===== config.mk =====
export PLATFORM = asap7
export DESIGN_NAME = triumph_if_stage
export DESIGN_NICKNAME = d
export VERILOG_FILES = /design/src/rtl/triumph_if_stage.sv
export SDC_FILE = /design/constraint.sdc
export NUM_CORES = 1
export LEC_CHECK = 0
export BUFFER_PORTS_ARGS = -buffer_cell BUFx4_ASAP7_75t_R
export CAP_MARGIN = 40
export CORE_ASPECT_RATIO = 1.2
export CORE_MARGIN = 1.5
export CORE_UTILIZATION = 53
export CORNER = TC
export DETAILED_ROUTE_END_ITERATION = 16
export PLACE_DENSITY_LB_ADDON = 0.05
export SLEW_MARGIN = 15
export SYNTH_ARGS = -nofsm -noshare
export SYNTH_HDL_FRONTEND = slang
export SYNTH_SLANG_ARGS = --single-unit

===== constraint.sdc =====
# times in ps, capacitances in fF
create_clock -name clk_i -period 310 [get_ports clk_i]
set_input_delay 62 -clock clk_i [delete_from_list [all_inputs] [get_ports clk_i]]
set_output_delay 62 -clock clk_i [all_outputs]
set_load 1 [all_outputs]

===== src/rtl/triumph_if_stage.sv =====
// triumph_if_stage
//   Instruction-fetch stage. Generates the fetch PC, requests words from the
//   instruction cache over a req/gnt/rvalid interface and buffers returned
//   words in a small FIFO that feeds triumph_id_stage.
//
//   Ports
//     clk_i           clock, all state on the rising edge
//     rstn_i          asynchronous reset, active-high (1 = reset)
//     stall_i         ID cannot accept an instruction this cycle
//     redirect_i      branch/jump from EX, one-cycle pulse
//     redirect_pc_i   new fetch PC (bits [1:0] forced to 0)
//     icache_req_o    fetch request
//     icache_addr_o   word-aligned fetch address
//     icache_gnt_i    request accepted this cycle
//     icache_rvalid_i read data valid (in order, >= 1 cycle after gnt)
//     icache_rdata_i  instruction word
//     instr_valid_o   head of the instruction buffer is valid
//     instr_data_o    instruction at the buffer head
//     instr_pc_o      PC of the instruction at the buffer head
module triumph_if_stage #(
   parameter logic [31:0] BOOT_ADDR  = 32'h0000_0000,
   parameter int unsigned FIFO_DEPTH = 2
) (
   input  logic        clk_i,
   input  logic        rstn_i,
   input  logic        stall_i,
   input  logic        redirect_i,
   input  logic [31:0] redirect_pc_i,
   output logic        icache_req_o,
   output logic [31:0] icache_addr_o,
   input  logic        icache_gnt_i,
   input  logic        icache_rvalid_i,
   input  logic [31:0] icache_rdata_i,
   output logic        instr_valid_o,
   output logic [31:0] instr_data_o,
   output logic [31:0] instr_pc_o
);

   localparam int unsigned PW = $clog2(FIFO_DEPTH);
   localparam int unsigned CW = PW + 1;
   localparam logic [CW:0] DEPTH_W = (CW + 1)'(FIFO_DEPTH);

   typedef enum logic [1:0] {S_BOOT, S_REQ, S_WAIT} state_t;

   state_t          state;
   state_t          state_nxt;

   logic [31:0]     fetch_pc;
   logic [31:0]     pend_pc;
   logic            pend;
   logic [31:0]     target;

   logic [CW-1:0]   outstanding;
   logic [CW-1:0]   discard;
   logic [CW-1:0]   count;
   logic [PW-1:0]   wr_ptr;
   logic [PW-1:0]   rd_ptr;
   logic [PW-1:0]   tag_wr;
   logic [PW-1:0]   tag_rd;

   logic [31:0]     fifo_data [FIFO_DEPTH];
   logic [31:0]     fifo_pc   [FIFO_DEPTH];
   logic [31:0]     tag_mem   [FIFO_DEPTH];

   logic            grant;
   logic            rv;
   logic            drop;
   logic            push;
   logic            pop;
   logic [CW-1:0]   out_nxt;
   logic [CW-1:0]   cnt_nxt;
   logic [CW-1:0]   disc_nxt;
   logic            credit_nxt;

   // Bookkeeping shared by the FSM and the datapath. Credit is judged on
   // next-cycle occupancy so a buffer slot is reserved for every request
   // before it is issued.
   always_comb begin
      target     = redirect_pc_i & 32'hFFFF_FFFC;
      grant      = (state == S_REQ) && icache_gnt_i;
      // A late response with nothing outstanding (e.g. across reset) is ignored.
      rv         = icache_rvalid_i && (outstanding != '0);
      drop       = rv && ((discard != '0) || redirect_i);
      push       = rv && !drop;
      pop        = (count != '0) && !stall_i;
      out_nxt    = outstanding + CW'(grant) - CW'(rv);
      if (redirect_i) cnt_nxt = '0;
      else            cnt_nxt = count + CW'(push) - CW'(pop);
      credit_nxt = ({1'b0, out_nxt} + {1'b0, cnt_nxt}) < DEPTH_W;
      // Everything still in flight after a redirect belongs to the old path;
      // a request held across a redirect joins the discard count once granted.
      if (redirect_i) disc_nxt = out_nxt;
      else            disc_nxt = discard - CW'(rv && (discard != '0))
                                         + CW'(grant && pend);
   end

   // FSM: state register
   always_ff @(posedge clk_i or posedge rstn_i) begin
      if (rstn_i) state <= S_BOOT;
      else        state <= state_nxt;
   end

   // FSM: next state
   always_comb begin
      state_nxt = state;
      unique case (state)
         S_BOOT:  state_nxt = S_REQ;
         S_REQ:   if (icache_gnt_i) state_nxt = credit_nxt ? S_REQ : S_WAIT;
         S_WAIT:  state_nxt = credit_nxt ? S_REQ : S_WAIT;
         default: state_nxt = S_BOOT;
      endcase
   end

   // FSM: outputs. The address only moves on a grant, so req/addr stay stable
   // while a request waits.
   always_comb begin
      icache_req_o  = (state == S_REQ);
      icache_addr_o = fetch_pc;
   end

   // Fetch PC, redirect handling and counters
   always_ff @(posedge clk_i or posedge rstn_i) begin
      if (rstn_i) begin
         fetch_pc    <= BOOT_ADDR;
         pend_pc     <= '0;
         pend        <= 1'b0;
         outstanding <= '0;
         discard     <= '0;
         count       <= '0;
         wr_ptr      <= '0;
         rd_ptr      <= '0;
         tag_wr      <= '0;
         tag_rd      <= '0;
      end else begin
         outstanding <= out_nxt;
         discard     <= disc_nxt;
         count       <= cnt_nxt;

         if (redirect_i) begin
            // A request that is up but not granted must keep its address,
            // so the new target is parked until that grant arrives.
            if ((state == S_REQ) && !icache_gnt_i) begin
               pend    <= 1'b1;
               pend_pc <= target;
            end else begin
               pend     <= 1'b0;
               fetch_pc <= target;
            end
         end else if (grant) begin
            if (pend) begin
               pend     <= 1'b0;
               fetch_pc <= pend_pc;
            end else begin
               fetch_pc <= fetch_pc + 32'd4;
            end
         end

         if (grant) tag_wr <= tag_wr + PW'(1);
         if (rv)    tag_rd <= tag_rd + PW'(1);

         if (redirect_i) begin
            rd_ptr <= wr_ptr;
         end else begin
            if (push) wr_ptr <= wr_ptr + PW'(1);
            if (pop)  rd_ptr <= rd_ptr + PW'(1);
         end
      end
   end

   // Storage arrays carry no reset; validity is tracked by the counters.
   always_ff @(posedge clk_i) begin
      if (grant) tag_mem[tag_wr] <= fetch_pc;
      if (push) begin
         fifo_data[wr_ptr] <= icache_rdata_i;
         fifo_pc[wr_ptr]   <= tag_mem[tag_rd];
      end
   end

   always_comb begin
      instr_valid_o = (count != '0);
      instr_data_o  = instr_valid_o ? fifo_data[rd_ptr] : '0;
      instr_pc_o    = instr_valid_o ? fifo_pc[rd_ptr]   : '0;
   end

endmodule


== Word level (Yosys, flattened, before mapping) ==
Memories as Yosys holds them, arrays and structs flattened.
Index checks and enable logic that the tools add are counted.

* Register bits after elaboration: 75
* Latch bits: 0
* Memory bits (writable): 192
* ROM bits: 0
* Output and inout port bits: 98
* Word-level logic and storage cells: 73
* Memories: 3

* $add $sub $neg: 12
* Multiply operators: 0
* Div/mod/pow operators: 0
* $lt $le $gt $ge: 1
* Equal/unequal tests: 4
* Shift operators: 0
* Muxes and demuxes: 20
* Bitwise logic cells: 1
* Reduce and logical (&&, ||, !) cells: 21

{| class="wikitable"
|+ Memory list
! name !! words !! width !! rd ports !! clocked after Yosys merged registers in !! wr ports !! line !! text
|-
| fifo_data || 2 || 32 || 1 || 0 || 1 || 61 || <nowiki>logic [31:0] fifo_data [FIFO_DEPTH];</nowiki>
|-
| fifo_pc || 2 || 32 || 1 || 0 || 1 || 62 || <nowiki>logic [31:0] fifo_pc [FIFO_DEPTH];</nowiki>
|-
| tag_mem || 2 || 32 || 1 || 0 || 1 || 63 || <nowiki>logic [31:0] tag_mem [FIFO_DEPTH];</nowiki>
|}

{| class="wikitable"
|+ Operators by type and width
! cell !! number
|-
| $mux W32 || 6
|-
| $add A32 B3 Y32 const B || 1
|-
| $reduce_bool A2 Y1 || 5
|-
| $mux W1 || 9
|-
| $logic_and A1 B1 Y1 || 8
|-
| $mux W2 || 4
|-
| $add A2 B1 Y2 || 3
|-
| $pmux W2 S3 || 1
|-
| $reduce_and A2 Y1 || 3
|-
| $sub A2 B1 Y2 || 3
|-
| $add A1 B1 Y1 const B || 4
|-
| $add A2 B2 Y3 || 1
|-
| $logic_not A1 Y1 || 3
|-
| $lt A3 B2 Y1 const B || 1
|-
| $eq A2 B1 Y1 const B || 1
|-
| $eq A2 B2 Y1 const B || 1
|-
| $logic_not A2 Y1 || 1
|-
| $ne A2 B1 Y1 const B || 1
|-
| $ne A2 B2 Y1 const B || 1
|-
| $logic_or A1 B1 Y1 || 1
|-
| $not A1 Y1 || 1
|}

== Logic depth before layout (Yosys ltp) ==
Gate-level depths: netlist (run 1).

* Depth in word-level cells: 13
* Mapped depth: 8

== Worst setup path before layout (run 1) ==
Ideal clock, no wire load.

* Path type: register to register
* Start point: register fetch_pc[20], in the netlist icache_addr_o[20]
* End point: register fetch_pc[26], in the netlist icache_addr_o[26]
* Arrival time: 293.5 ps
* Data required time: 287.5 ps
* Path slack: -6.0 ps
* Cell stages (with the launch flop): 8
* Path buffers: 2
* Period minus slack after synthesis: 316.0 ps
* Path through: DFFASRHQNx1 OR5x1 OR4x1 BUFx3 BUFx3 OA31x2 OR3x1 AOI21x1

* Longest elaborated chain between the ends: 4

{| class="wikitable"
|+ Ends and longest elaborated chain
! element !! line !! text
|-
| start, declared || 48 || <nowiki>logic [31:0] fetch_pc;</nowiki>
|-
| start signal, assigned || 147 || <nowiki>fetch_pc <= target;</nowiki>
|-
| start signal, assigned || 152 || <nowiki>fetch_pc <= pend_pc;</nowiki>
|-
| start signal, assigned || 154 || <nowiki>fetch_pc <= fetch_pc + 32'd4;</nowiki>
|-
| $add A32 B3 Y32 || 154 ||
|-
| $mux W32 || 150 || <nowiki>if (pend) begin</nowiki>
|-
| $mux W32 || 149 || <nowiki>end else if (grant) begin</nowiki>
|-
| $mux W32 || 139 || <nowiki>if (redirect_i) begin</nowiki>
|}

Every way passes these cells. The select of a mux whose other input is x is not followed.
A chain may end at the register's enable or synchronous reset.

== Worst setup path after layout (run 1) ==
* Start point: register rd_ptr
* End point: output port instr_pc_o[24]

* Longest elaborated chain between the ends: 2

{| class="wikitable"
|+ Ends and longest elaborated chain
! element !! line !! text
|-
| start, declared || 57 || <nowiki>logic [PW-1:0] rd_ptr;</nowiki>
|-
| start signal, assigned || 162 || <nowiki>rd_ptr <= wr_ptr;</nowiki>
|-
| start signal, assigned || 165 || <nowiki>if (pop) rd_ptr <= rd_ptr + PW'(1);</nowiki>
|-
| $mem_v2 Z2 W32 || -- ||
|-
| $mux W32 || 182 || <nowiki>instr_pc_o = instr_valid_o ? fifo_pc[rd_ptr] : '0;</nowiki>
|-
| end, declared || 36 || <nowiki>output logic [31:0] instr_pc_o</nowiki>
|}

Every way passes these cells.

==> impl_metrics.py, run 1 <==
metrics = {
    "timing": {
        "worst_pin_slew_ps": 105,
        "layout_setup_ws_ps": -63.4,
        "worst_clock_skew_ps": 7.65,
        "slew_headroom_pct": 67.2,
        "final-hold-violation-count": 0,
        "rsz0062_at_grt": "true",
        "fmax_mhz": 2680,
        "post-route-min-period_ps": 373,
        "finalCritPeriodShare_pct": 120,
        "report.final.slew_viol_count": 0,
        "setup_violations": 63,
        "fin_setup_tns_ps": -3531,
    },
    "setup_path": {
        "slowest_stage": "DFFASRHQNx1",
        "crit_path_end_kind": "output port",
        "r2r_end": "icache_addr_o[13]",
        "path_max_fanout": 17,
        "arrival_ps": 311,
        "worstSetupEndpoint": "instr_pc_o[24]",
        "r2r_start": "icache_addr_o[4]",
        "cpPeakStageDelay_ps": 65,
        "cp.depth": 5,
        "startpoint_type": "flip-flop",
        "cp_cell_sequence": "BUFx6f, BUFx12f, NAND2x1, OA211x2, BUFx4",
        "path_buf_inv": 3,
        "ff2ff_path_depth": 6,
        "crit_required_ps": 248,
        "r2r_slack_ps": 6,
        "path_delay_family": "buffers and inverters",
        "crit_start": "rd_ptr",
        "path_class": "flip-flop to output port",
    },
    "detailed_routing": {
        "avgViaCountPerCell": 6.90,
        "detail-route-antenna-nets": 0,
        "dr.pass1.iters": 3,
        "avgRoutedWirePerCell_um": 2.02,
        "dr_total_vias": 13268,
        "drt_iter0_drc": 330,
        "postRouteWirelength_um": 3890,
        "drc": 0,
    },
    "floorplanning": {
        "fp.dieH_um": 23.4,
        "io_pins": 168,
        "die_area_um2": 469,
        "row_count": 75,
        "core_area_um2": 344,
        "die_w_um": 20.0,
        "start_util_pct": 53.6,
    },
    "layout": {
        "drive_gt1_share_pct": 40.4,
        "syn2layout_area_growth_pct": 22.9,
        "antenna_cells": 0,
        "multi_input_area_um2": 88.2,
        "nFillCells": 1872,
        "register_area_um2": 81.3,
        "utilization_pct": 65.8,
        "finalNetCount": 1829,
    },
    "job": {
        "drv_cap": 0,
    },
    "yosys": {
        "ys_warn_count": 1,
        "synth-async-reset-ratio_pct": 28.4,
        "netlist_instances": 1400,
        "netlist.top_cell.by_area": "DFFHQNx1",
        "synth.most_common_cell": "DFFHQNx1",
        "yosys-top-cells-count": "184 x DFFHQNx1, 165 x NAND2x1, 154 x INVx1",
        "synth_area_um2": 184,
        "yosysSeqAreaShare_pct": 44.1,
        "synth-main-ff-cell": "DFFHQNx1",
        "synth_seq_cells": 257,
        "syn_area_per_cell_um2": 0.132,
        "synth_top_area_share_pct": 29.1,
        "synth.distinct_cells": 40,
        "synth.area.top_cells": "DFFHQNx1 29%, DFFASRHQNx1 15%, OA21x2 8.4%",
    },
    "run_status": {
        "violations": "negative setup slack",
        "outcome": "finished, violations left",
    },
    "clocking": {
        "insertion_delay_ps": 102,
        "numCtsBuffers": 29,
        "clock_path_buffers": 3,
        "cts_sinks": 257,
        "ctsRootBufferMaster": "BUFx4",
        "htreeDepth": 1,
        "clk_pin_slew_ps": 17,
        "cts_tree": "done",
    },
    "global_routing": {
        "grt_pass1_wl_um": 6080,
        "grt_max_degree": 54,
        "track_usage_pct": 9.63,
        "grt_pass1_vias": 11623,
        "globalRouteOverflowTotal": 0,
    },
    "min_path": {
        "hold_class": "primary input to flip-flop",
    },
    "place": {
        "place.gp.congestion": 0.540,
        "hpwl_um": 2580,
        "io_buffers": 161,
    },
    "power": {
        "p_leak_nw": 190,
        "ir_drop_mv": 6.50,
        "p_per_area_nw_per_um2": 25400,
    },
}
[worst min-delay path: cells and delay by family]
kind	cells	cell delay [ps]
buf+inv	2	39
compound gates	1	20
[layout make-up]
cell class / count / area share (%)
Clock buffer: 41 / 2.57
Clock inverter: 5 / 0.109
Inverter: 154 / 3.16
Multi-Input combinational cell: 875 / 38.9
Sequential cell: 257 / 35.9
Tap cell: 150 / 1.93
Tie cell: 77 / 1.49
Timing Repair Buffer: 365 / 15.9
[cells by family (layout without fill, tap and decap cells)]
family                 after synthesis  count (layout)  share of synthesized area (%)
AO/OA/AOI/OAI                      452             452                           26.6
AND/OR/NAND/NOR                    409             409                           19.9
buffers and inverters              266             565                           8.16
flip-flops                         257             257                           44.1
XOR/XNOR                            14              14                           1.22
other                                2              77                         0.0474
[report_power, final]
group          total (mW)  switching [mW]  internal, mW
Sequential           2.24           0.360          1.88
Clock               0.677           0.329         0.348
Combinational        2.84            1.28          1.56
[metal layers]
layer | global-route usage [%] | routed length [um] | vias to the layer above
M5 | 1.83 | 90 | 0
M7 | 0 | 0 | -
M1 | - | - | 5287
M6 | 0 | 0 | 0
M4 | 2.14 | 325 | 91
M3 | 18.6 | 1830 | 633
M2 | 24.5 | 1640 | 7257
[cells in the final DEF (no fill, tap or decap), types with 13 or more instances in the layout]
| master | Yosys | layout |
|---|---|---|
| AO22x1 | 13 | 13 |
| OAI21x1 | 22 | 22 |
| DFFHQNx1 | 184 | 184 |
| BUFx4 | 0 | 160 |
| TIEHIx1 | 1 | 73 |
| INVx1 | 154 | 132 |
| BUFx6f | 1 | 28 |
| DFFASRHQNx1 | 73 | 73 |
| AO21x1 | 149 | 149 |
| BUFx3 | 5 | 73 |
| INVx2 | 0 | 23 |
| BUFx8 | 0 | 26 |
| OA211x2 | 73 | 73 |
| BUFx2 | 106 | 108 |
| NOR2x1 | 135 | 135 |
| NAND2x1 | 165 | 161 |
| OA21x2 | 152 | 152 |
| OR3x1 | 53 | 53 |
[state kept, by name, indices dropped and copies added (netlist names)]
signal         flops
icache_addr_o     30
state              2
pend               1
tag_mem           60
fifo_pc           60
discard            2
outstanding        2
rd_ptr             1
tag_rd             1
fifo_data         64
wr_ptr             1
pend_pc           30
count              2
tag_wr             1
[worst min path at each step]
stage | from | endpoint | slack, ps | cells after the start
floorplan | icache_addr_o[8] | icache_addr_o[8] | 60 | 1
global placement | icache_addr_o[31] | icache_addr_o[31] | 62 | 1
detailed placement | icache_addr_o[31] | icache_addr_o[31] | 64 | 1
CTS | icache_rdata_i[12] | fifo_data[0][12] | 0.9 | 3
global route | icache_rdata_i[7] | fifo_data[0][7] | -0.3 | 3
finish | icache_rdata_i[14] | fifo_data[0][14] | 6 | 3
[metrics by stage]
stage | hold slack, ps | instances | power (mW) | setup slack, ps | instance area, um^2
after floorplan | 60.2 | 1475 | 4.38 | -3.68 | 188
after global placement | 62.3 | 1746 | 4.93 | -1.38 | 208
after detailed placement | 64.1 | 1746 | 4.95 | -1.60 | 208
after CTS | 0.853 | 1873 | 5.71 | -62.8 | 222
after global routing | -0.289 | 1924 | 5.99 | -74.8 | 227
final | 6.02 | 1924 | 5.76 | -63.4 | 227
[what timing repair did]
item | 4_1_cts | 5_1_grt
gates resized for setup | 35 | 34
hold buffers | 65 | 34
hold endpoints to repair | 118 | 44
setup buffers | 13 | 16
pin swaps | 2 | 2
endpoints found under the setup margin | 80 | 92
gates cloned | 3 | 1
Power figures use the tool's default switching activity.
==> run 2: changes to the inputs <==
- CORE_UTILIZATION: 53 -> 55
- CTS_BUF_LIST: default -> BUFx4_ASAP7_75t_R BUFx8_ASAP7_75t_R
==> run 2 against run 1 <==
Against the previous run:
- the flow still finishes with violations (negative setup slack)
- count of clock-buffer cells in the layout up 6
- sequential power barely moved
- sequential share of layout area is essentially flat
- hold slack better by 1.9 ps
- combinational power about the same
- register-to-register slack about the same
- first-iteration DRC count fell by 23%
- largest power group unchanged
==> impl_metrics.py, run 2 (same netlist as run 1, synthesis figures left out) <==
metrics = {
    "clocking": {
        "clk_pin_slew_ps": 16,
        "insertion_delay_ps": 101,
        "numCtsBuffers": 29,
        "cts_sinks": 257,
        "htreeDepth": 1,
        "clock_path_buffers": 3,
        "ctsRootBufferMaster": "BUFx4",
        "cts_tree": "done",
    },
    "timing": {
        "slew_headroom_pct": 59.3,
        "worst_clock_skew_ps": 7.77,
        "final-hold-violation-count": 0,
        "layout_setup_ws_ps": -51.9,
        "fmax_mhz": 2760,
        "rsz0062_at_grt": "true",
        "report.final.slew_viol_count": 0,
        "setup_violations": 63,
        "holdWs_ps": 7.89,
        "worst_pin_slew_ps": 130,
        "finalCritPeriodShare_pct": 117,
        "post-route-min-period_ps": 362,
    },
    "layout": {
        "reg_top3": "fifo_data: 64 flops, fifo_pc: 60 flops, tag_mem: 60 flops",
        "top_register": "fifo_data",
        "largest_reg_flops": 64,
        "utilization_pct": 68.9,
        "syn2layout_area_growth_pct": 22.8,
        "drive_gt1_share_pct": 39.6,
        "antenna_cells": 0,
        "layout_commonest_cell": "DFFHQNx1",
        "final_cell_mix": "184 x DFFHQNx1, 157 x NAND2x1, 152 x OA21x2",
        "finalNetCount": 1788,
    },
    "setup_path": {
        "ff2ff_path_depth": 6,
        "arrival_ps": 300,
        "r2r_start": "icache_addr_o[6]",
        "path_max_fanout": 16,
        "path_class": "flip-flop to output port",
        "startpoint_type": "flip-flop",
        "r2r_slack_ps": 6,
        "crit_path_end_kind": "output port",
        "crit_required_ps": 248,
        "r2r_end": "icache_addr_o[31]",
    },
    "min_path": {
        "hold_class": "primary input to flip-flop",
        "min_to": "fifo_data[0][11]",
        "hold_depth": 3,
        "min-delay-start": "icache_rdata_i[11]",
    },
    "place": {
        "place.gp.congestion": 0.543,
        "hpwl_um": 2600,
        "io_buffers": 161,
        "preCtsSetupSlack_ps": -4.57,
    },
    "detailed_routing": {
        "postRouteWirelength_um": 3740,
        "dr.pass1.iters": 4,
        "detail-route-antenna-nets": 0,
        "drc": 0,
        "drt_iter0_drc": 255,
        "avgViaCountPerCell": 6.85,
        "dr_total_vias": 12914,
        "avgRoutedWirePerCell_um": 1.98,
    },
    "global_routing": {
        "track_usage_pct": 9.67,
        "grt_pass1_vias": 11683,
        "globalRouteOverflowTotal": 0,
        "grt_max_degree": 51,
        "grt_pass1_wl_um": 5920,
    },
    "job": {
        "drv_cap": 0,
    },
    "floorplanning": {
        "core_area_um2": 329,
        "start_util_pct": 56.1,
        "row_count": 73,
        "fp.dieH_um": 23.1,
        "die_w_um": 19.7,
        "die_area_um2": 455,
        "io_pins": 168,
    },
    "power": {
        "power_switching_mw": 1.98,
        "seq_power_share_pct": 38.4,
        "ir_drop_mv": 15.0,
        "clockPowerShare_pct": 13.0,
        "p_leak_nw": 196,
        "sw_frac_of_total_pct": 33.8,
        "intPower_mw": 3.87,
        "pwr-share-comb_pct": 48.6,
        "p_per_area_nw_per_um2": 25800,
    },
    "run_status": {
        "violations": "negative setup slack",
        "outcome": "finished, violations left",
    },
}
run 2: power by group through the flow:
stage	Clock, mW	Sequential [mW]	Combinational, mW
2_1_floorplan	0	2.27	2.12
3_3_place_gp	0	2.28	2.64
3_5_place_dp	0	2.28	2.66
4_1_cts	0.768	2.24	2.80
5_1_grt	0.800	2.28	2.99
6_report	0.759	2.25	2.85
run 2: per-stage QoR:
step	cells	power, mW	area, um^2	setup TNS [ps]
after floorplan	1475	4.38	188	-7.15
after global placement	1743	4.92	208	-2.63
after detailed placement	1743	4.94	208	-6.43
after CTS	1868	5.81	224	-3058
after global routing	1885	6.07	227	-3698
final	1885	5.85	227	-2764
run 2: worst max-delay path, stage by stage (launching register included):
cell and delay [ps]:
DFFASRHQNx1 69, NAND2x2 27, BUFx12f 27, OA211x2 42, BUFx4 28
run 2: final cells by class:
cell class              instances  area (um^2)
inverters                     154         7.10
clock buffers                  47         6.98
multi-input cells             875         88.5
clock inverters                 5        0.277
fillers                      1752          102
well taps                     146         4.26
tie cells                      77         3.37
flip-flops and latches        257         81.3
repair buffers                324         34.8
run 2: repair_timing:
action / CTS / global route
setup endpoints to repair: 77 / 90
hold buffers: 64 / 3
endpoints found under the hold margin: 121 / 3
gates resized for setup: 134 / 38
gates cloned: 2 / 0
pin swaps: 6 / 6
setup buffers: 7 / 14
run 2: routing by layer:
layer  vias up  GRT usage, %  share of wire, %  routed length, um
M4          94          2.03               8.3                311
M1        5211             -                 -                  -
M6           0             0                 0                  0
M3         591          19.3                48               1780
M7           -             0                 0                  0
M2        7018          24.1                42               1560
M5           0          1.74               2.2                 84
run 2: worst max path at each step:
| stage | from | to | slack (ps) | cells past startpoint |
|---|---|---|---|---|
| 3_3_place_gp | icache_addr_o[4] | icache_addr_o[13] | -3 | 6 |
| 5_1_grt | rd_ptr | instr_pc_o[20] | -65 | 5 |
| 6_report | count[0] | instr_pc_o[29] | -52 | 4 |
| 3_5_place_dp | icache_addr_o[4] | icache_addr_o[13] | -5 | 6 |
| 2_1_floorplan | icache_addr_o[17] | icache_addr_o[26] | -4 | 7 |
| 4_1_cts | rd_ptr | instr_pc_o[29] | -55 | 5 |
